This run uses the ASAP7 PDK with modified .lib files. The gates' delay, capacitance and power values were changed, so the results differ from those of the original ASAP7. The other PDK files (.lef, .gds, wire RC) are unchanged.

**src/rtl/fab_uart_rx.sv**
```systemverilog
// fab_uart_rx: 16x-oversampled UART receiver with a valid/ready FIFO and sticky error flags.
// Define PARITY_CHECK_EN for 8E1/8O1 framing (sense from PARITY_ODD); default is 8N1.
module fab_uart_rx #(
  parameter int BAUD_DIV   = 27,
  parameter int FIFO_DEPTH = 4,
  parameter bit PARITY_ODD = 1'b0
) (
  input  logic       CLK_BASE,
  input  logic       FAB_RESET,
  input  logic       RXD,
  output logic [7:0] RX_DATA,
  output logic       RX_VALID,
  input  logic       RX_READY,
  output logic       RX_BUSY,
  output logic       FRAMING_ERR,
  output logic       OVERRUN,
  output logic       PARITY_ERR,
  input  logic       ERR_CLR
);
  localparam int AW = $clog2(FIFO_DEPTH);
`ifdef PARITY_CHECK_EN
  typedef enum logic [2:0] {IDLE, START, DATA, PARITY, STOP, BREAK} state_t;
`else
  typedef enum logic [2:0] {IDLE, START, DATA, STOP, BREAK} state_t;
`endif
  state_t state, state_n;
  logic rxd_m, rxd_s, tick, mid, bit_end;
  logic clr, shift, push, fe_set, pop, full, wr;
  logic [15:0] tcnt;
  logic [3:0] scnt;
  logic [2:0] bidx;
  logic [7:0] shreg;
  logic [AW:0] wp, rp;
  logic [7:0] mem [FIFO_DEPTH];
  assign tick = tcnt == 16'(BAUD_DIV - 1);
  assign mid = tick && scnt == 4'd7;
  assign bit_end = tick && scnt == 4'd15;
  assign RX_BUSY = state != IDLE;
  assign RX_VALID = wp != rp;
  assign RX_DATA = mem[rp[AW-1:0]];
  assign full = (wp[AW] != rp[AW]) && (wp[AW-1:0] == rp[AW-1:0]);
  assign pop = RX_VALID && RX_READY;
  assign wr = push && (!full || pop);
`ifdef PARITY_CHECK_EN
  logic pe_set;
`endif
  always_comb begin
    state_n = state;
    shift = 1'b0;
    push = 1'b0;
    fe_set = 1'b0;
`ifdef PARITY_CHECK_EN
    pe_set = 1'b0;
`endif
    case (state)
      IDLE:  state_n = rxd_s ? IDLE : START;
      START: if (mid) state_n = rxd_s ? IDLE : DATA;
      DATA: if (bit_end) begin
        shift = 1'b1;
`ifdef PARITY_CHECK_EN
        if (bidx == 3'd7) state_n = PARITY;
`else
        if (bidx == 3'd7) state_n = STOP;
`endif
      end
`ifdef PARITY_CHECK_EN
      PARITY: if (bit_end) begin
        pe_set = rxd_s != (^shreg ^ PARITY_ODD);
        state_n = STOP;
      end
`endif
      STOP: if (bit_end) begin
        push = rxd_s;
        fe_set = !rxd_s;
        state_n = rxd_s ? IDLE : BREAK;
      end
      BREAK:   state_n = rxd_s ? IDLE : BREAK;
      default: state_n = IDLE;
    endcase
  end
  // any state change restarts the oversample count for the new bit
  assign clr = state_n != state;
  always_ff @(posedge CLK_BASE or posedge FAB_RESET)
    if (FAB_RESET) state <= IDLE;
    else state <= state_n;
  always_ff @(posedge CLK_BASE or posedge FAB_RESET) begin
    if (FAB_RESET) begin
      rxd_m <= 1'b1;
      rxd_s <= 1'b1;
      tcnt <= '0;
      scnt <= '0;
      bidx <= '0;
      shreg <= '0;
      FRAMING_ERR <= 1'b0;
      OVERRUN <= 1'b0;
    end else begin
      rxd_m <= RXD;
      rxd_s <= rxd_m;
      tcnt <= tick ? '0 : tcnt + 16'd1;
      scnt <= clr ? 4'd0 : tick ? scnt + 4'd1 : scnt;
      if (clr && state_n == DATA) bidx <= '0;
      else if (shift) bidx <= bidx + 3'd1;
      if (shift) shreg <= {rxd_s, shreg[7:1]};
      FRAMING_ERR <= fe_set || (FRAMING_ERR && !ERR_CLR);
      OVERRUN <= (push && !wr) || (OVERRUN && !ERR_CLR);
    end
  end
`ifdef PARITY_CHECK_EN
  always_ff @(posedge CLK_BASE or posedge FAB_RESET)
    if (FAB_RESET) PARITY_ERR <= 1'b0;
    else PARITY_ERR <= pe_set || (PARITY_ERR && !ERR_CLR);
`else
  assign PARITY_ERR = 1'b0;
`endif
  always_ff @(posedge CLK_BASE or posedge FAB_RESET) begin
    if (FAB_RESET) begin
      wp <= '0;
      rp <= '0;
      for (int i = 0; i < FIFO_DEPTH; i++) mem[i] <= '0;
    end else begin
      if (wr) begin
        mem[wp[AW-1:0]] <= shreg;
        wp <= wp + 1'b1;
      end
      if (pop) rp <= rp + 1'b1;
    end
  end
endmodule

```
**config.mk**
```make
export PLATFORM = asap7
export DESIGN_NAME = fab_uart_rx
export DESIGN_NICKNAME = d
export VERILOG_FILES = /design/src/rtl/fab_uart_rx.sv
export SDC_FILE = /design/constraint.sdc
export NUM_CORES = 1
export LEC_CHECK = 0
export ABC_AREA = 1
export BC_NLDM_LIB_FILES = /design/modified/asap7sc7p5t_AO_RVT_FF_nldm_211120.lib /design/modified/asap7sc7p5t_INVBUF_RVT_FF_nldm_220122.lib /design/modified/asap7sc7p5t_OA_RVT_FF_nldm_211120.lib /design/modified/asap7sc7p5t_SIMPLE_RVT_FF_nldm_211120.lib /design/modified/asap7sc7p5t_SEQ_RVT_FF_nldm_220123.lib
export BUFFER_PORTS_ARGS = -buffer_cell BUFx2_ASAP7_75t_R
export CAP_MARGIN = 20
export CORE_AREA = 1.2 1.2 12.2 12.4
export CORNER = BC
export DETAILED_ROUTE_END_ITERATION = 8
export DIE_AREA = 0 0 13.4 13.6
export GPL_ROUTABILITY_DRIVEN = 0
export PLACE_DENSITY_LB_ADDON = 0.05
export SLEW_MARGIN = 20
export SYNTH_ARGS = -nofsm -noshare
export SYNTH_HDL_FRONTEND = slang
export SYNTH_SLANG_ARGS = --single-unit
```
**constraint.sdc**
```tcl
# times in ps, capacitances in fF
create_clock -name CLK_BASE -period 310 [get_ports CLK_BASE]
set_input_delay 31 -clock CLK_BASE [delete_from_list [all_inputs] [get_ports CLK_BASE]]
set_output_delay 31 -clock CLK_BASE [all_outputs]
set_load 2 [all_outputs]
```
**asap7_excerpts/config.mk**
```make
# From asap7/config.mk (excerpt)
# The design's config.mk overrides what is set with ?=.
export DONT_USE_CELLS          = *x1p*_ASAP7* *xp*_ASAP7*
export DONT_USE_CELLS          += SDF* ICG*
export PLACE_DENSITY ?= 0.60
export MIN_ROUTING_LAYER       ?= M2
export MIN_CLK_ROUTING_LAYER   ?= M4
export MAX_ROUTING_LAYER       ?= M7
```
**asap7_excerpts/tech.lef**
```lef
# From asap7/lef/asap7_tech_1x_201209.lef (excerpt)
LAYER M2
  TYPE ROUTING ;
  DIRECTION HORIZONTAL ;
  WIDTH 0.018 ;
  PITCH 0.045 0.036 ;
END M2
LAYER M3
  TYPE ROUTING ;
  DIRECTION VERTICAL ;
  PITCH 0.036 ;
  WIDTH 0.018 ;
END M3
LAYER M4
  TYPE ROUTING ;
  DIRECTION HORIZONTAL ;
  PITCH 0.048 ;
  WIDTH 0.024 ;
END M4
LAYER M5
  TYPE ROUTING ;
  DIRECTION VERTICAL ;
  PITCH 0.048 ;
  WIDTH 0.024 ;
END M5
LAYER M6
  TYPE ROUTING ;
  DIRECTION HORIZONTAL ;
  PITCH 0.064 ;
  WIDTH 0.032 ;
END M6
LAYER M7
  TYPE ROUTING ;
  DIRECTION VERTICAL ;
  PITCH 0.064 ;
  WIDTH 0.032 ;
  TYPE ROUTING ;
  DIRECTION VERTICAL ;
END M7
# From asap7/lef/asap7sc7p5t_28_R_1x_220121a.lef (excerpt)
SITE asap7sc7p5t
  CLASS CORE ;
  SIZE 0.054 BY 0.270 ;
END asap7sc7p5t
```
**asap7_excerpts/setRC.tcl**
```tcl
# From asap7/setRC.tcl (excerpt)
# Resistance in kohm and capacitance in fF, per um of wire. Final timing uses extracted values instead.
set_layer_rc -layer M2 -resistance 4.62311E-02 -capacitance 1.84542E-01
set_layer_rc -layer M3 -resistance 3.63251E-02 -capacitance 1.53955E-01
set_layer_rc -layer M4 -resistance 2.03083E-02 -capacitance 1.89434E-01
set_layer_rc -layer M5 -resistance 1.93005E-02 -capacitance 1.71593E-01
set_layer_rc -layer M6 -resistance 1.18619E-02 -capacitance 1.76146E-01
set_layer_rc -layer M7 -resistance 1.25311E-02 -capacitance 1.47030E-01
set_wire_rc -signal -resistance 3.23151E-02 -capacitance 1.73323E-01
set_wire_rc -clock -resistance 5.13971E-02 -capacitance 1.44549E-01
```
**asap7_excerpts/modified/cells.lib**
```liberty
/* Modified .lib (not the original ASAP7 values) */
/* An excerpt, not the whole library; the values are the modified ones that the flow read. It holds,
   for a selection of cell families, the type with the most instances after synthesis (run 1). Some
   cells of the worst setup path after layout (run 1) are included. Some of that path's arcs have
   their delay table, with only the index points near the path's slews and loads. Further tables are
   examples, with their first few index points only. Units and nominal conditions, the same in each
   file, are given once. Everything else is left out. */
/* /design/modified/asap7sc7p5t_AO_RVT_FF_nldm_211120.lib (modified) */
library (asap7sc7p5t_AO_RVT_FF_nldm_211120) {
  delay_model : table_lookup;
  capacitive_load_unit (1,ff);
  leakage_power_unit : "1pW";
  time_unit : "1ps";
  voltage_unit : "1V";
  nom_voltage : 0.77;
  lu_table_template (delay_template_7x7_x1) {
    variable_1 : input_net_transition;
    variable_2 : total_output_net_capacitance;
  }
  power_lut_template (power_template_7x7_x1) {
    variable_1 : input_transition_time;
    variable_2 : total_output_net_capacitance;
  }
  cell (AO21x1_ASAP7_75t_R) {
    area : 0.08748;
    leakage_power () {
      value : 104.979;
    }
    pin (Y) {
      direction : output;
      function : "(A1 * A2) + (B)";
      timing () {
        related_pin : "A1";
        timing_sense : positive_unate;
        timing_type : combinational;
        cell_fall (delay_template_7x7_x1) {
          index_1 ("80, 160");
          index_2 ("0.72, 1.44");
          values ( \
            "23.3808, 25.3214", \
            "30.5701, 32.6479" \
          );
        }
      }
      internal_power () {
        related_pin : "B";
        when : "(!A1 * !A2)";
        rise_power (power_template_7x7_x1) {
          index_1 ("5, 10, 20");
          index_2 ("0.72, 1.44");
          values ( \
            "0.134528, 0.140857", \
            "0.128069, 0.133276", \
            "0.124286, 0.129007" \
          );
        }
      }
    }
    pin (A1) {
      direction : input;
      capacitance : 0.613808;
      rise_capacitance : 0.613808;
      fall_capacitance : 0.605481;
    }
    pin (A2) {
      direction : input;
      capacitance : 0.627831;
      rise_capacitance : 0.627831;
      fall_capacitance : 0.627661;
    }
    pin (B) {
      direction : input;
      capacitance : 0.628118;
      rise_capacitance : 0.62055;
      fall_capacitance : 0.628118;
    }
  }
}
/* /design/modified/asap7sc7p5t_INVBUF_RVT_FF_nldm_220122.lib (modified) */
library (asap7sc7p5t_INVBUF_RVT_FF_nldm_211120) {
  lu_table_template (delay_template_7x7_x1) {
    variable_1 : input_net_transition;
    variable_2 : total_output_net_capacitance;
  }
  cell (BUFx2_ASAP7_75t_R) {
    area : 0.0729;
    leakage_power () {
      value : 122.64;
    }
    pin (Y) {
      direction : output;
      function : "A";
      timing () {
        related_pin : "A";
        timing_sense : positive_unate;
        timing_type : combinational;
        cell_rise (delay_template_7x7_x1) {
          index_1 ("10, 20");
          index_2 ("1.44, 2.88");
          values ( \
            "14.8063, 17.1824", \
            "17.6209, 19.9822" \
          );
        }
      }
    }
    pin (A) {
      direction : input;
      capacitance : 0.617435;
      rise_capacitance : 0.617435;
      fall_capacitance : 0.617075;
    }
  }
  cell (BUFx3_ASAP7_75t_R) {
    area : 0.08748;
    pin (Y) {
      direction : output;
      function : "A";
      timing () {
        related_pin : "A";
        timing_sense : positive_unate;
        timing_type : combinational;
        cell_rise (delay_template_7x7_x1) {
          index_1 ("20, 40");
          index_2 ("11.52, 23.04");
          values ( \
            "26.4283, 37.0243", \
            "30.2994, 40.8485" \
          );
        }
      }
    }
    pin (A) {
      direction : input;
      capacitance : 0.742059;
      rise_capacitance : 0.741902;
      fall_capacitance : 0.742059;
    }
  }
  cell (INVx1_ASAP7_75t_R) {
    area : 0.04374;
    leakage_power () {
      value : 46.9673;
    }
    pin (Y) {
      direction : output;
      function : "!A";
      timing () {
        related_pin : "A";
        timing_sense : negative_unate;
        timing_type : combinational;
        cell_fall (delay_template_7x7_x1) {
          index_1 ("10, 20, 40");
          index_2 ("5.76, 11.52, 23.04");
          values ( \
            "20.3113, 35.3189, 65.3325", \
            "24.0116, 38.912, 68.9705", \
            "30.7924, 46.2248, 76.2431" \
          );
        }
      }
    }
    pin (A) {
      direction : input;
      capacitance : 0.868319;
      rise_capacitance : 0.868271;
      fall_capacitance : 0.868319;
    }
  }
}
/* /design/modified/asap7sc7p5t_OA_RVT_FF_nldm_211120.lib (modified) */
library (asap7sc7p5t_OA_RVT_FF_nldm_211120) {
  lu_table_template (delay_template_7x7_x1) {
    variable_1 : input_net_transition;
    variable_2 : total_output_net_capacitance;
  }
  cell (OA21x2_ASAP7_75t_R) {
    area : 0.10206;
    leakage_power () {
      value : 307.822;
    }
    pin (Y) {
      direction : output;
      function : "(A1 * B) + (A2 * B)";
      timing () {
        related_pin : "A1";
        timing_sense : positive_unate;
        timing_type : combinational;
        cell_rise (delay_template_7x7_x1) {
          index_1 ("5, 10, 20");
          index_2 ("1.44, 2.88, 5.76");
          values ( \
            "21.7765, 25.3, 31.3352", \
            "23.8113, 27.3356, 33.3662", \
            "27.7126, 31.2006, 37.2189" \
          );
        }
      }
    }
    pin (A1) {
      direction : input;
      capacitance : 0.803864;
      rise_capacitance : 0.793156;
      fall_capacitance : 0.803864;
    }
    pin (A2) {
      direction : input;
      capacitance : 0.843037;
      rise_capacitance : 0.843037;
      fall_capacitance : 0.842947;
    }
    pin (B) {
      direction : input;
      capacitance : 0.827217;
      rise_capacitance : 0.827217;
      fall_capacitance : 0.818028;
    }
  }
}
/* /design/modified/asap7sc7p5t_SIMPLE_RVT_FF_nldm_211120.lib (modified) */
library (asap7sc7p5t_SIMPLE_RVT_FF_nldm_250407) {
  lu_table_template (delay_template_7x7) {
    variable_1 : input_net_transition;
    variable_2 : total_output_net_capacitance;
  }
  power_lut_template (power_template_7x7) {
    variable_1 : input_transition_time;
    variable_2 : total_output_net_capacitance;
  }
  cell (AND3x1_ASAP7_75t_R) {
    area : 0.08748;
    cell_leakage_power : 128.965;
    leakage_power () {
      value : 128.965;
    }
    pin (Y) {
      direction : output;
      function : "(A * B * C)";
      timing () {
        related_pin : "A";
        timing_sense : positive_unate;
        timing_type : combinational;
        cell_rise (delay_template_7x7) {
          index_1 ("5, 10, 20");
          index_2 ("0.72, 1.44");
          values ( \
            "15.393, 17.8948", \
            "16.6202, 19.108", \
            "19.0527, 21.5536" \
          );
        }
      }
    }
    pin (A) {
      direction : input;
      capacitance : 0.895051;
      rise_capacitance : 0.893818;
      fall_capacitance : 0.895051;
    }
    pin (B) {
      direction : input;
      capacitance : 0.839052;
      rise_capacitance : 0.839052;
      fall_capacitance : 0.823748;
    }
    pin (C) {
      direction : input;
      capacitance : 0.884221;
      rise_capacitance : 0.884221;
      fall_capacitance : 0.867865;
    }
  }
  cell (NAND2x1_ASAP7_75t_R) {
    area : 0.08748;
    cell_leakage_power : 161.38;
    leakage_power () {
      value : 161.38;
    }
    pin (Y) {
      direction : output;
      function : "(!A) + (!B)";
      timing () {
        related_pin : "B";
        timing_sense : negative_unate;
        timing_type : combinational;
        cell_rise (delay_template_7x7) {
          index_1 ("10, 20");
          index_2 ("0.72, 1.44");
          values ( \
            "8.58426, 10.908", \
            "11.0508, 14.124" \
          );
        }
      }
    }
    pin (A) {
      direction : input;
      capacitance : 1.33794;
      rise_capacitance : 1.33794;
      fall_capacitance : 1.29618;
    }
    pin (B) {
      direction : input;
      capacitance : 1.33988;
      rise_capacitance : 1.33789;
      fall_capacitance : 1.33988;
    }
  }
  cell (NOR2x1_ASAP7_75t_R) {
    area : 0.08748;
    cell_leakage_power : 68.3506;
    leakage_power () {
      value : 68.3506;
    }
    pin (Y) {
      direction : output;
      function : "(!A * !B)";
      timing () {
        related_pin : "A";
        timing_sense : negative_unate;
        timing_type : combinational;
        cell_rise (delay_template_7x7) {
          index_1 ("5, 10, 20");
          index_2 ("0.72, 1.44, 2.88");
          values ( \
            "8.92376, 11.4083, 16.2677", \
            "10.5267, 13.0905, 17.9742", \
            "12.5917, 15.6485, 21.0751" \
          );
        }
      }
      internal_power () {
        related_pin : "B";
        rise_power (power_template_7x7) {
          index_1 ("5, 10, 20");
          index_2 ("0.72, 1.44, 2.88");
          values ( \
            "0.763438, 0.781081, 0.795271", \
            "0.743822, 0.758453, 0.777735", \
            "0.740356, 0.747779, 0.760076" \
          );
        }
      }
    }
    pin (A) {
      direction : input;
      capacitance : 1.56879;
      rise_capacitance : 1.51596;
      fall_capacitance : 1.56879;
    }
    pin (B) {
      direction : input;
      capacitance : 1.59003;
      rise_capacitance : 1.59003;
      fall_capacitance : 1.58721;
    }
  }
  cell (OR2x2_ASAP7_75t_R) {
    area : 0.08748;
    cell_leakage_power : 205.054;
    leakage_power () {
      value : 205.054;
    }
    pin (Y) {
      direction : output;
      function : "(A) + (B)";
      timing () {
        related_pin : "A";
        timing_sense : positive_unate;
        timing_type : combinational;
        cell_rise (delay_template_7x7) {
          index_1 ("5, 10, 20");
          index_2 ("1.44, 2.88, 5.76");
          values ( \
            "14.4265, 16.8054, 20.999", \
            "16.0028, 18.3755, 22.5769", \
            "18.9738, 21.3464, 25.5366" \
          );
        }
      }
    }
    pin (A) {
      direction : input;
      capacitance : 0.72339;
      rise_capacitance : 0.707504;
      fall_capacitance : 0.72339;
    }
    pin (B) {
      direction : input;
      capacitance : 0.720773;
      rise_capacitance : 0.720773;
      fall_capacitance : 0.720053;
    }
  }
  cell (TIEHIx1_ASAP7_75t_R) {
    area : 0.04374;
    cell_leakage_power : 1.50483;
    leakage_power () {
      value : 1.50483;
    }
    pin (H) {
      direction : output;
      function : "1";
    }
  }
  cell (XOR2x2_ASAP7_75t_R) {
    area : 0.16038;
    cell_leakage_power : 260.238;
    leakage_power () {
      value : 260.238;
    }
    pin (Y) {
      direction : output;
      function : "(A * !B) + (!A * B)";
      timing () {
        related_pin : "A";
        timing_sense : non_unate;
        timing_type : combinational;
        cell_rise (delay_template_7x7) {
          index_1 ("5, 10");
          index_2 ("1.44, 2.88");
          values ( \
            "34.9716, 38.8856", \
            "37.1931, 41.1133" \
          );
        }
      }
    }
    pin (A) {
      direction : input;
      capacitance : 1.36428;
      rise_capacitance : 1.25865;
      fall_capacitance : 1.36428;
    }
    pin (B) {
      direction : input;
      capacitance : 1.48198;
      rise_capacitance : 1.48198;
      fall_capacitance : 1.47302;
    }
  }
}
/* /design/modified/asap7sc7p5t_SEQ_RVT_FF_nldm_220123.lib (modified) */
library (asap7sc7p5t_SEQ_RVT_FF_nldm_220123) {
  lu_table_template (delay_template_7x7) {
    variable_1 : input_net_transition;
    variable_2 : total_output_net_capacitance;
  }
  power_lut_template (passive_power_template_7x1) {
    variable_1 : input_transition_time;
  }
  cell (DFFASRHQNx1_ASAP7_75t_R) {
    area : 0.37908;
    leakage_power () {
      value : 236.432;
    }
    pin (QN) {
      direction : output;
      function : "IQN";
      timing () {
        related_pin : "CLK";
        timing_sense : non_unate;
        timing_type : rising_edge;
        cell_rise (delay_template_7x7) {
          index_1 ("20, 40");
          index_2 ("2.88, 5.76");
          values ( \
            "38.9166, 46.3695", \
            "41.9414, 49.3937" \
          );
        }
      }
    }
    pin (CLK) {
      direction : input;
      capacitance : 0.52831;
      rise_capacitance : 0.52831;
      fall_capacitance : 0.528106;
      internal_power () {
        when : "(!D * !RESETN * !SETN * !QN)";
        rise_power (passive_power_template_7x1) {
          index_1 ("5, 10, 20");
          values ( \
            "0.357915, 0.352736, 0.34772" \
          );
        }
      }
    }
    pin (D) {
      direction : input;
      capacitance : 0.6546;
      rise_capacitance : 0.6546;
      fall_capacitance : 0.651537;
    }
    pin (RESETN) {
      direction : input;
      capacitance : 0.843054;
      rise_capacitance : 0.843054;
      fall_capacitance : 0.840318;
    }
    pin (SETN) {
      direction : input;
      capacitance : 1.22268;
      rise_capacitance : 1.22022;
      fall_capacitance : 1.22268;
    }
    ff (IQN,IQNN) {
      clear : "!SETN";
      clocked_on : "CLK";
      next_state : "!D";
      preset : "!RESETN";
    }
  }
}
```
(results with the modified .lib)
# Word-level counts from Yosys, hierarchy flattened
# Cells that the tools add are included.
word_totals:
  wordCells: 84
  register_bits: 76
  in_bits: 5
  output_inout_bits: 13
classes:
  mux: 25
  n_eq_ne: 13
  bitwise_logic: 2
  n_reduce_logical: 21
  magnitude_cmp: 3
  addsub: 5
op_table:
  columns: ["operator", "n"]
  rows:
  - ["bitwise mux 32 bit", 1]
  - ["two-way mux 8 bit", 3]
  - ["two-way mux 3 bit", 7]
  - ["adder 16 x 1 -> 16 bit, second input constant", 1]
  - ["binary-select mux 8 bit (select 2 bit)", 1]
  - ["demux 8 bit (select 2 bit)", 1]
  - ["== test 16 x 5 -> 1 bit, second input constant", 1]
  - ["two-way mux 16 bit", 1]
  - ["one-hot mux 3 bit (5 select lines)", 1]
  - ["logical AND 1 bit", 10]
  - ["adder 3 x 1 -> 3 bit, second input constant", 3]
  - ["== test 3 x 2 -> 1 bit, second input constant", 3]
  - ["two-way mux 4 bit", 2]
  - ["two-way mux 1 bit", 7]
  - ["== test 3 bit, second input constant", 2]
  - ["greater-or-equal comparator 3 bit, second input constant", 2]
  - ["inequality test 3 bit", 2]
  - ["NOT 2 -> 3 bit", 2]
  - ["adder 4 x 1 -> 4 bit, second input constant", 1]
  - ["== test 4 x 3 -> 1 bit, second input constant", 1]
  - ["== test 4 bit, second input constant", 1]
  - ["zero test 1 bit", 4]
  - ["nonzero test 2 bit", 2]
  - ["== test 3 x 1 -> 1 bit, second input constant", 1]
  - ["other kinds (7)", 9]

# Depth between registers and ports, before layout
# Gate-level depths: netlist (run 1).
depth:
  word_depth: 8
  ltp_mapped: 11
  depth_no_buf: 9

# Least setup slack after synthesis (run 1)
# No wires, ideal clock.
synth_path:
  path_type: "reg-to-reg"
  from: "register tcnt[0]"
  to: "register tcnt[13]"
  slack_ps: 86.2
  period_less_slack_ps: 223.8
  n_path_buf: 0
  t_required_ps: 298.5
  path_stages_with_launch: 6
  t_arrival_ps: 212.3
  setup_time_ps: 11.5
  cell_sequence: "DFFASRHQNx1 NOR2x2 AND4x1 AND4x2 AND4x2 XOR2x2"
synth_via:
  elab_chain_cells: 2
  word_cells_on_any_way: 3
  cone_classes: "add/sub (1); eq/ne (1); mux (1)"
synth_rtl:
  columns: ["element", "line", "rtl"]
  rows:
  - ["from (decl)", "29", "logic [15:0] tcnt;"]
  - ["from (signal assigned)", "99", "tcnt <= tick ? '0 : tcnt + 16'd1;"]
  - ["adder 16 x 1 -> 16 bit / == test 16 x 5 -> 1 bit (equally long branches)", "99, 35", null]
  - ["two-way mux 16 bit (*)", "99", null]
# Every way passes the cells marked *; elsewhere a longest branch is shown, timed or not.
# A chain may end at the register's enable or synchronous reset.

# Final worst setup path (run 1)
layout_path:
  from: "register rp[0]"
  to: "output RX_DATA[6]"
layout_via:
  elab_chain_cells: 4
layout_rtl:
  columns: ["element", "line", "rtl"]
  rows:
  - ["from (decl)", "33", "logic [AW:0] wp, rp;"]
  - ["from (signal assigned)", "125", "if (pop) rp <= rp + 1'b1;"]
  - ["NOT 2 -> 3 bit (not written as such)", "40", "assign RX_DATA = mem[rp[AW-1:0]];"]
  - ["binary-select mux 8 bit (select 2 bit)", "40", null]
  - ["two-way mux 8 bit (not written as such) (2 in series)", "40", null]
  - ["to (decl)", "11", "output logic [7:0] RX_DATA,"]
# Every way passes these cells. The select of a mux whose other input is x is not followed.

# Cells and area after synthesis (run 1), for the excerpt's cell types
synth_cells_by_type:
  columns: ["cell", "n", "area_um2"]
  rows:
  - ["AO21x1", 80, 6.998]
  - ["DFFASRHQNx1", 76, 28.810]
  - ["INVx1", 48, 2.100]
  - ["NOR2x1", 46, 4.024]
  - ["AND3x1", 27, 2.362]
  - ["NAND2x1", 20, 1.750]
  - ["XOR2x2", 16, 2.566]
  - ["BUFx2", 7, 0.510]
  - ["OA21x2", 1, 0.102]
  - ["BUFx3", 1, 0.087]
  - ["OR2x2", 1, 0.087]
  - ["TIEHIx1", 1, 0.044]
  - ["other types (18)", 72, 8.981]
  - ["total", 396, 58.422]

# Slew, load and delay along the final worst setup path (run 1)
# With extracted wires. A load is pins plus wire; the timer also models wire resistance, so a delay can differ from the table's value at that load.
layout_launch:
  path_type: "reg-to-output"
  launch_clk_at_ps: 50.1
layout_path_arcs:
  columns: ["cell", "arc", "edges", "wire_delay_in_ps", "input_transition_ps", "fanout", "output_load_fF", "cell_delay_ps", "t_out_ps"]
  rows:
  - ["DFFASRHQNx1", "CLK -> QN", "rise -> rise", 0.0, 21.4, 2, 3.33, 40.1, 90.2]
  - ["BUFx3", "A -> Y", "rise -> rise", 0.3, 23.6, 17, 13.62, 27.8, 118.2]
  - ["INVx1", "A -> Y", "rise -> fall", 3.3, 34.7, 18, 15.10, 51.0, 172.5]
  - ["AO21x1", "A1 -> Y", "fall -> fall", 5.6, 96.3, 1, 1.01, 25.6, 203.7]
  - ["AO21x1", "B -> Y", "fall -> fall", 0.1, 8.5, 1, 2.01, 15.5, 219.4]
  - ["NAND2x1", "B -> Y", "fall -> rise", 0.5, 11.7, 1, 0.77, 9.1, 229.0]
  - ["BUFx2", "A -> Y", "rise -> rise", 0.1, 11.2, 1, 2.17, 16.3, 245.3]
layout_capture:
  t_arrival_ps: 245.5
  t_required_ps: 279.0
  slack_ps: 33.5

(results with the modified .lib)
==> results of run 1 <==
## logic make-up after synthesis
group / count (synthesis) / share of synthesized area (%)
xor+xnor: 20 / 5.57
flops: 76 / 49.3
other cells: 2 / 0.150
buf+inv: 67 / 7.71
simple gates: 129 / 20.2
compound gates: 102 / 17.0
## report_power, final
group	switching, mW	internal (mW)	total [mW]	leakage [nW]
clock	0.147	0.151	0.297	2.16
sequential	0.0169	0.299	0.316	11.0
combinational	0.134	0.128	0.262	37.5
total	0.298	0.578	0.876	50.7
## synthesized netlist by cell type, drive strengths merged
cell type and instances:
AND2 23, AND3 27, AND4 9, AO21 88, AO31 2, AO32 1, AOI21 5, AOI211 5
BUF 16, DFFASRHQN 76, INV 51, NAND2 20, NAND3 1, NOR2 47, OA21 1, OR2 1
OR3 1, TIEHI 1, TIELO 1, XNOR2 4, XOR2 16
## layer usage
metal / part of all wire, % / vias to the layer above / routed length (um) / global-route usage [%]
M7: 0 / - / 0 / 0
M3: 51 / 126 / 498 / 14.0
M1: - / 1384 / - / -
M4: 5.8 / 19 / 56 / 1.39
M6: 0 / 0 / 0 / 0
M5: 2.1 / 0 / 20 / 2.21
M2: 41 / 2065 / 395 / 16.2
## flip-flops by register name, summed over array words and instances (netlist names)
signal,cells
shreg,8
bidx,3
OVERRUN,1
state,3
rxd_m,1
rxd_s,1
tcnt,16
rp,3
wp,3
mem,32
scnt,4
FRAMING_ERR,1
## metrics by stage
step	setup slack, ps	hold WS, ps	utilization [%]	cells
after floorplan	51.2	23.3	-	471
after global placement	67.0	26.2	53.8	555
after detailed placement	65.2	26.6	53.8	555
after CTS	35.4	0.00655	55.5	573
after global routing	22.8	3.34	55.6	574
final	33.5	2.44	55.6	574
## placed cells by master (no fill, tap or decap), drive strengths merged
cell,instances
AND2,23
AND3,27
AND4,9
AO21,88
AO31,2
AO32,1
AOI21,5
AOI211,5
BUF,35
DFFASRHQN,76
INV,55
NAND2,20
NAND3,1
NOR2,47
OA21,1
OR2,1
OR3,1
TIEHI,76
TIELO,1
XNOR2,4
XOR2,16
## area by class of cell
type	instances	area [um^2]	area share, %
clock buffers	12	1.59	2.43
clock inverters	4	0.306	0.468
inverters	51	2.29	3.50
multi-input cells	251	25.0	38.2
flip-flops and latches	76	28.8	44.0
well taps	80	2.33	3.56
tie cells	77	3.37	5.15
repair buffers	23	1.74	2.65
## final timing paths
kind	end	slack (ps)	cells after the start
worst min-delay path	mem[6]$_DFFE_PP0P_	2	2
worst min register to register	rxd_s$_DFF_PP1_	26	1
min in group CLK_BASE	rxd_m$_DFF_PP1_	7	3
worst max register to register	mem[23]$_DFFE_PP0P_	60	8
max in group asynchronous	mem[31]$_DFFE_PP0P_	239	3
worst max-delay path	RX_DATA[6]	33	6
## critical path, delay by kind of cell, from the launching register on
family | cells | cell delay (ps)
AND/OR/NAND/NOR | 1 | 9
flip-flops | 1 | 40
AO/OA/AOI/OAI | 2 | 41
buffers and inverters | 3 | 95
==> metrics.md, run 1 <==
| Metric | Value |
|---|---|
| Peak VDD IR | `0.00582 V` |
| Deepest clock path buffer count | `2` |
| Sink Count | `76` |
| Area grow syn2layout | `12.0%` |
| Crit share post-route | `89.2%` |
| Cells along the critical path | `BUFx3, INVx1, AO21x1, AO21x1, NAND2x1, BUFx2` |
| Filler instances | `682` |
| Max-slew violations | `0` |
| Drt first-iter violations | `83` |
| First drt pass iteration count | `2` |
| Cell taking the most area after synthesis | `DFFASRHQNx1` |
| Crit Path Category | `register to output pin` |
| Distinct cell type count after synthesis | `30` |
| Share of cells above drive strength 1 | `19.8%` |
| Grt ovf | `0` |
| Cts hold-fix bufs | `2` |
| Row count | `40` |
| Worst skew pair latency | `50 ps` |
| Setup bufs post-CTS | `0` |
| Vias in the first global route | `3273` |
| Nets | `494` |
| Core box area | `118 um^2` |
| Cell Area, Synth | `58.4 um^2` |
| Chip width | `13.4 um` |
| Pwr dens | `13400 nW/um^2` |
| Hold Path Class | `input port to async pin` |
| Final WL | `971 um` |
| First-pass GRT wire length | `1.61 mm` |
| Worst Max-Slew Pin Slew | `113 ps` |
| Cells resized by post-CTS repair | `0` |
| FF+latch count, synth | `76` |
| Largest net degree at the start of global routing | `31` |
| Vias per std cell | `6.26` |
| Max-cap viol count | `0` |
| Synth Instances | `396` |
| Overall power | `876 uW` |
| Root buf cell | `BUFx4` |
| Critical Path Start | `rp[0]$_DFFE_PP0P_` |
| Clock transition at the registers of the reported paths | `21 ps` |
| Via count | `3594` |
| Finished Cell Area | `65.4 um^2` |
| Unrepaired setup endpoints after global routing | `false` |
| H-tree depth | `3` |
| Reg2reg start | `rp[1]$_DFFE_PP0P_` |
| Initial Utilization | `49.6%` |
| All-Layer GR Usage | `6.91%` |
| Most Frequent Cell on Critical Path | `AO21x1` |
| Status | `finished, final reports clean` |
| Yosys top cell area share | `49.3%` |
| Crit path max fanout | `18` |
| Ranking of synthesized cells by area | `DFFASRHQNx1 (49%), AO21x1 (12%), NOR2x1 (6.9%)` |
| Maximum clock frequency | `3620 MHz` |
| Antenna cell count | `0` |
| Crit-path slowest cell | `INVx1` |
| Seq/Total Area, Yosys | `49.3%` |
| Input/output buffers | `16` |
| Dpl cell area | `63.3 um^2` |
| Delay of the slowest critical-path stage | `51 ps` |
| CP Capture Type | `output pin` |
| Setup TNS | `0 ps` |
| Post-route ant nets | `0` |
| Die H | `13.6 um` |
| Final hold viol count | `0` |
| Setup Skew | `4.05 ps` |
| Post-layout min period | `277 ps` |
| DRC | `0` |
| TritonCTS clock tree | `done` |
| Hpwl dp | `725 um` |
| Die area | `182 um^2` |
| Syn_area_per_cell | `0.148 um^2` |
| Worst rel slew slack | `64.6%` |
| YS warnings | `1` |
| Worst EP required | `279 ps` |
| CTS Buf Count | `9` |
| Leakage power | `50.7 nW` |
| I/O pin total | `18` |
| Startpoint Class | `register` |
| DR WL/cell | `1.69 um` |
| CP arrival | `246 ps` |
| Final Setup Violations | `0` |
Power figures use the tool's default switching activity.
==> run 2, diff against run 1 <==
--- a/config.mk
+++ b/config.mk
@@ -9,12 +9,13 @@
 export BC_NLDM_LIB_FILES = /design/modified/asap7sc7p5t_AO_RVT_FF_nldm_211120.lib /design/modified/asap7sc7p5t_INVBUF_RVT_FF_nldm_220122.lib /design/modified/asap7sc7p5t_OA_RVT_FF_nldm_211120.lib /design/modified/asap7sc7p5t_SIMPLE_RVT_FF_nldm_211120.lib /design/modified/asap7sc7p5t_SEQ_RVT_FF_nldm_220123.lib
 export BUFFER_PORTS_ARGS = -buffer_cell BUFx2_ASAP7_75t_R
 export CAP_MARGIN = 20
-export CORE_AREA = 1.2 1.2 12.2 12.4
+export CORE_AREA = 1.2 1.2 11.7 12.9
 export CORNER = BC
 export DETAILED_ROUTE_END_ITERATION = 8
-export DIE_AREA = 0 0 13.4 13.6
+export DIE_AREA = 0 0 12.9 14.1
 export GPL_ROUTABILITY_DRIVEN = 0
 export PLACE_DENSITY_LB_ADDON = 0.05
+export REMOVE_ABC_BUFFERS = 1
 export SLEW_MARGIN = 20
 export SYNTH_ARGS = -nofsm -noshare
 export SYNTH_HDL_FRONTEND = slang
(results with the modified .lib)
==> run 2 against run 1 <==
Compared with the run above: setup slack lost 5.1 ps; largest cell class unchanged; critical endpoint unchanged; cell count grew 0.70%; sequential power is essentially flat; critical path type unchanged.
==> metrics.md, run 2 (same netlist as run 1, synthesis figures left out) <==
| Metric | Value |
|---|---|
| Input/output buffers | `16 (unchanged)` |
| Hpwl dp | `730 um (+0.68%)` |
| Area grow syn2layout | `11.5%` |
| Final Setup Violations | `0 (unchanged)` |
| Maximum clock frequency | `3550 MHz (-1.8%)` |
| Cells resized by post-CTS repair | `0 (unchanged)` |
| Most frequent cells in the layout | `AO21x1 (80), DFFASRHQNx1 (76), TIEHIx1 (76)` |
| Nets | `494 (unchanged)` |
| All-Layer GR Usage | `6.99% (+0.087 points)` |
| Clock group share of total power | `29.6% (-4.4 points)` |
| I/O pin total | `18 (unchanged)` |
| Peak VDD IR | `0.00580 V (-0.32%)` |
| Worst skew pair latency | `51 ps (about the same)` |
| Root buf cell | `BUFx4` |
| Startpoint Class | `register` |
| Finished Cell Area | `65.1 um^2 (-0.51%)` |
| Leakage power | `50.0 nW (-1.4%)` |
| DRC | `0 (unchanged)` |
| Chip width | `12.9 um (-3.7%)` |
| Final core utilization | `55.1% (-0.46 points)` |
| Crit Path Category | `register to output pin` |
| Overall power | `825 uW (-5.7%)` |
| Switching power | `302 uW (+1.4%)` |
| Vias in the first global route | `3369 (+2.9%)` |
| Cells along the critical path | `BUFx3, INVx1, AO21x1, AO21x1, NAND2x1, BUFx2` |
| Final hold viol count | `0 (unchanged)` |
| H-tree depth | `3 (unchanged)` |
| Layout Cells excl Fill | `578 (+0.70%)` |
| Core box area | `118 um^2 (+0.32%)` |
| Dpl cell area | `63.5 um^2 (+0.18%)` |
| Largest register FFs | `32 (unchanged)` |
| Largest net degree at the start of global routing | `37 (+19%)` |
| Setup TNS | `0 ps (unchanged)` |
| Worst path buffer plus inverter count | `3 (unchanged)` |
| Worst setup margin | `28.4 ps (-5.10 ps)` |
| TritonCTS clock tree | `done` |
| CP Capture Type | `output pin` |
| Top Registers | `mem: 32 flops, tcnt: 16 flops, shreg: 8 flops` |
| Sw frac | `36.6% (+2.6 points)` |
| Vias per std cell | `6.20 (-1.0%)` |
| Worst Max-Slew Pin Slew | `116 ps (+2.44 ps)` |
| Worst EP required | `279 ps (about the same)` |
| Sink Count | `76 (unchanged)` |
| Seq pwr share | `38.3% (+2.2 points)` |
| DR WL/cell | `1.70 um (+0.43%)` |
| Most flops, register | `mem` |
| Drt first-iter violations | `96 (+16%)` |
| Antenna cell count | `0 (unchanged)` |
| Placed insts | `559 (+0.72%)` |
| Max-cap viol count | `0 (unchanged)` |
| Post-layout min period | `282 ps (+5.10 ps)` |
| Worst rel slew slack | `63.9% (-0.76 points)` |
| CTS Buf Count | `9 (unchanged)` |
| First drt pass iteration count | `3 (+1)` |
| P_int | `523 uW (-9.4%)` |
| Crit share post-route | `90.9% (+1.6 points)` |
| Most common cell after layout, fill and taps aside | `AO21x1` |
| Gate power share | `32.0% (+2.1 points)` |
| Die area | `182 um^2 (-0.19%)` |
| Delay of the slowest critical-path stage | `52 ps (about the same)` |
| Pwr dens | `12700 nW/um^2 (-5.2%)` |
| Crit-path slowest cell | `INVx1` |
| Crit path max fanout | `18 (unchanged)` |
| Initial Utilization | `49.4% (-0.16 points)` |
| CP top delay family | `buffers and inverters` |
| Die H | `14.1 um (+3.7%)` |
| Place WS | `64.7 ps (-0.441 ps)` |
| Clock transition at the registers of the reported paths | `21 ps (about the same)` |
| Via count | `3582 (-0.33%)` |
| Deepest clock path buffer count | `2 (unchanged)` |
| First-pass GRT wire length | `1.62 mm (+0.75%)` |
| Most Frequent Cell on Critical Path | `AO21x1` |
| Unrepaired setup endpoints after global routing | `false` |
| Post-route ant nets | `0 (unchanged)` |
| Max-slew violations | `0 (unchanged)` |
| Share of cells above drive strength 1 | `19.8% (unchanged)` |
| Final WL | `982 um (+1.1%)` |
| Row count | `42 (+5.0%)` |
| Hold Path Class | `input port to register` |
| Min Hold Slack | `5.12 ps (+2.68 ps)` |
| CP arrival | `251 ps (+5 ps)` |
| Status | `finished, final reports clean` |
| Setup Skew | `4.43 ps (+0.375 ps)` |
| Grt ovf | `0 (unchanged)` |
## run 2: power groups by stage
stage | combinational, mW | clock [mW] | sequential [mW]
after floorplan | 0.197 | 0 | 0.336
after global placement | 0.266 | 0 | 0.326
after CTS | 0.267 | 0.248 | 0.317
after detailed placement | 0.265 | 0 | 0.326
final | 0.265 | 0.245 | 0.316
after global routing | 0.277 | 0.259 | 0.318
## run 2: per-layer routing
layer  routed length (um)  track usage, %  part of all wire (%)  vias to the layer above
M1                      -               -                     -                     1384
M3                    528            15.1                    54                      120
M7                      0               0                     0                        -
M5                     16            1.87                   1.6                        0
M2                    378            14.8                    38                     2058
M6                      0               0                     0                        0
M4                     59            2.18                   6.0                       20
## run 2: cell type report
| class | count | area [um^2] |
|---|---|---|
| repair buffers | 23 | 1.74 |
| well taps | 84 | 2.45 |
| fillers | 623 | 53.1 |
| clock inverters | 6 | 0.452 |
| tie cells | 77 | 3.37 |
| inverters | 51 | 2.29 |
| flip-flops and latches | 76 | 28.8 |
| multi-input cells | 251 | 25.0 |
| clock buffers | 10 | 0.991 |
## run 2: worst reg2reg max path, delay by kind of cell (launching register included)
family                    cells  stage delay, ps
and+or+nand+nor               5             136
DFF                           1              54
xor gates and xnor gates      1              35
AOI/OAI and AO/OA             1              15
buffers and inverters         1               8
## run 2: what timing repair did
action,in CTS,in global routing
setup buffers,0,0
endpoints found under the setup margin,0,0
hold buffers,3,0
hold endpoints to repair,2,0
## run 2: final timing paths
path | cells after the start | endpoint | slack [ps] | startpoint
hold / removal | 3 | rxd_m$_DFF_PP1_ | 5 | RXD
min in group asynchronous | 2 | tcnt[7]$_DFF_PP0_ | 5 | FAB_RESET
setup reg to reg | 8 | mem[2]$_DFFE_PP0P_ | 58 | rp[1]$_DFFE_PP0P_
setup / recovery | 6 | RX_DATA[6] | 28 | rp[0]$_DFFE_PP0P_
hold reg to reg | 1 | rxd_s$_DFF_PP1_ | 27 | rxd_m$_DFF_PP1_
max in group asynchronous | 3 | shreg[7]$_DFFE_PP0P_ | 224 | FAB_RESET
==> run 3, diff against run 2 <==
==> constraint.sdc (replaced) <==
# times in ps, capacitances in fF
create_clock -name CLK_BASE -period 272 [get_ports CLK_BASE]
set_input_delay 27.2 -clock CLK_BASE [delete_from_list [all_inputs] [get_ports CLK_BASE]]
set_output_delay 27.2 -clock CLK_BASE [all_outputs]
set_load 2 [all_outputs]
(results with the modified .lib)
==> run 3 against run 2 <==
Compared with the run above: sequential power up 12%; die area unchanged; global-route usage down 0.46 points; non-clock buffer count rose by 7; sequential share of layout area shrank 0.35 points; clock power rose by 3%; cell count up 1.0%; clock skew shrank 1.2 ps; combinational power grew 19%; register-to-register slack got worse by 30 ps; critical path type is now register to register; critical endpoint is now mem[15]$_DFFE_PP0P_; largest power group unchanged; highest routed layer unchanged.
==> metrics.md, run 3 (same netlist as run 1, synthesis figures left out) <==
| Metric | Value |
|---|---|
| Input/output buffers | `16 (unchanged)` |
| Deepest clock path buffer count | `2 (unchanged)` |
| Nets | `501 (+1.4%)` |
| Peak VDD IR | `0.00579 V (-0.24%)` |
| Worst EP required | `317 ps (+38 ps)` |
| GR Util M2 | `14.4% (-0.46 points)` |
| CTS Buf Count | `9 (unchanged)` |
| Maximum clock frequency | `4090 MHz` |
| Crit-path slowest cell | `AND3x1` |
| Final core utilization | `55.5% (+0.44 points)` |
| Most common cell after layout, fill and taps aside | `AO21x1` |
| M3 Use GR | `13.6% (-1.5 points)` |
| CP top delay family | `simple AND/OR/NAND/NOR gates` |
| CP arrival | `290 ps (+39 ps)` |
| Worst path buffer plus inverter count | `1 (-2)` |
| Post-route ant nets | `0 (unchanged)` |
| Share of cells above drive strength 1 | `20.8% (+0.96 points)` |
| Row count | `42 (unchanged)` |
| Delay of the slowest critical-path stage | `49 ps (-3 ps)` |
| Setup TNS | `0 ps (unchanged)` |
| Crit share post-route | `89.9%` |
| H-tree depth | `3 (unchanged)` |
| DRC | `0 (unchanged)` |
| Status | `finished, final reports clean` |
| Final Setup Violations | `0 (unchanged)` |
| Most flops, register | `mem` |
| Worst rel slew slack | `72.7% (+8.8 points)` |
| Via count | `3534 (-1.3%)` |
| Core box area | `118 um^2 (unchanged)` |
| Root buf cell | `BUFx4` |
| Cells along the critical path | `XNOR2x1, NOR2x1, AND2x2, INVx1, AND3x1, AND2x4, NOR2x1, AO21x2` |
| First drt pass iteration count | `2 (-1)` |
| Drt first-iter violations | `82 (-15%)` |
| Antenna cell count | `0 (unchanged)` |
| Die H | `14.1 um (unchanged)` |
| Max-cap viol count | `0 (unchanged)` |
| Pwr dens | `14000 nW/um^2 (+11%)` |
| Vias in the first global route | `3348 (-0.62%)` |
| DR WL/cell | `1.56 um (-8.1%)` |
| Leakage power | `50.7 nW (+1.4%)` |
| Worst Max-Slew Pin Slew | `87.3 ps (-28.3 ps)` |
| Hold Path Class | `input port to register` |
| Clock transition at the registers of the reported paths | `18 ps (-3 ps)` |
| Layer with the highest usage | `M2` |
| Storage cell area | `28.8 um^2 (unchanged)` |
| Worst skew pair latency | `49 ps (-2 ps)` |
| All-Layer GR Usage | `6.54% (-0.46 points)` |
| Chip width | `12.9 um (unchanged)` |
| Final hold viol count | `0 (unchanged)` |
| Hpwl dp | `682 um (-6.7%)` |
| Largest net degree at the start of global routing | `39 (+5.4%)` |
| First-pass GRT wire length | `1.54 mm (-4.6%)` |
| Setup Skew | `3.22 ps (-1.21 ps)` |
| Die area | `182 um^2 (unchanged)` |
| GR Util M4 | `1.82% (-0.35 points)` |
| Post-layout min period | `244 ps` |
| Top Registers | `mem: 32 flops, tcnt: 16 flops, shreg: 8 flops` |
| Crit Path Category | `register to register` |
| Filler instances | `671 (+7.7%)` |
| Most Frequent Cell on Critical Path | `NOR2x1` |
| TritonCTS clock tree | `done` |
| Vias per std cell | `6.05 (-2.4%)` |
| I/O pin total | `18 (unchanged)` |
| Sink Count | `76 (unchanged)` |
| Max-slew violations | `0 (unchanged)` |
| Largest register FFs | `32 (unchanged)` |
| CP Capture Type | `register` |
| Final WL | `912 um (-7.1%)` |
| Crit path max fanout | `16 (-2)` |
| Setup bufs post-CTS | `0 (unchanged)` |
| Startpoint Class | `register` |
| Initial Utilization | `49.4% (unchanged)` |
| Most frequent cells in the layout | `AO21x1 (80), DFFASRHQNx1 (76), TIEHIx1 (76)` |
| Unrepaired setup endpoints after global routing | `false` |
| Area grow syn2layout | `12.4%` |
| Multi-input combinational cell area | `25.0 um^2 (unchanged)` |
| Grt ovf | `0 (unchanged)` |
[run 3: changes by cell type in the layout (fill, tap and decap cells not counted)]
cell and delta:
BUFx2 +3, INVx3 -3, BUFx6f +1, INVx2 +2, BUFx3 +5, INVx4 -2
[run 3: worst paths after layout]
path / startpoint / end / slack, ps / depth (start not counted)
hold / removal: RXD / rxd_m$_DFF_PP1_ / 3 / 3
setup / recovery: wp[2]$_DFFE_PP0P_ / mem[15]$_DFFE_PP0P_ / 28 / 8
hold reg to reg: rxd_m$_DFF_PP1_ / rxd_s$_DFF_PP1_ / 27 / 1
max in group asynchronous: FAB_RESET / mem[19]$_DFFE_PP0P_ / 198 / 4
setup reg to reg: wp[2]$_DFFE_PP0P_ / mem[15]$_DFFE_PP0P_ / 28 / 8
min in group asynchronous: FAB_RESET / tcnt[8]$_DFF_PP0_ / 11 / 3
[run 3: per-stage QoR]
step	hold WS [ps]	total power, mW	cells	setup WS [ps]	instance area (um^2)
floorplan	19.5	0.607	455	17.0	59.5
detailed placement	26.8	0.683	565	32.7	64.0
global route	1.15	0.959	584	17.9	65.6
finish	3.46	0.922	584	27.6	65.6
CTS	2.19	0.933	584	29.3	65.6
global placement	27.1	0.681	565	34.8	64.0
[run 3: power by group]
| group | internal, mW | leakage [nW] | switching (mW) | total, mW |
|---|---|---|---|---|
| combinational | 0.157 | 38.4 | 0.159 | 0.316 |
| clock | 0.108 | 1.29 | 0.144 | 0.252 |
| sequential | 0.342 | 11.0 | 0.0122 | 0.354 |
[run 3: layer usage]
metal	part of all wire, %	wire (um)	vias to the layer above
M1	-	-	1398
M2	40	361	1994
M3	51	469	124
M4	6.6	60	18
M5	2.3	21	0
M6	0	0	0
M7	0	0	-
[run 3: area by class of cell]
cell class                      instances  area share [%]
Clock inverter                          3           0.267
Clock buffer                           12            1.73
Tie cell                               77            5.13
Sequential cell                        76            43.9
Timing Repair Buffer                   30            3.64
Multi-Input combinational cell        251            38.1
Tap cell                               84            3.73
Inverter                               51            3.49
[run 3: repair_timing]
item | in CTS | in global routing
hold endpoints to repair | 4 | 0
hold buffers | 4 | 0
gates resized for setup | 0 | 0
[run 3: worst reg2reg max path: cells and delay by family (launching register included)]
family	cells	stage delay, ps
AOI/OAI and AO/OA	1	16
buffers and inverters	1	9
and+or+nand+nor	5	136
DFF	1	46
xor gates and xnor gates	1	34
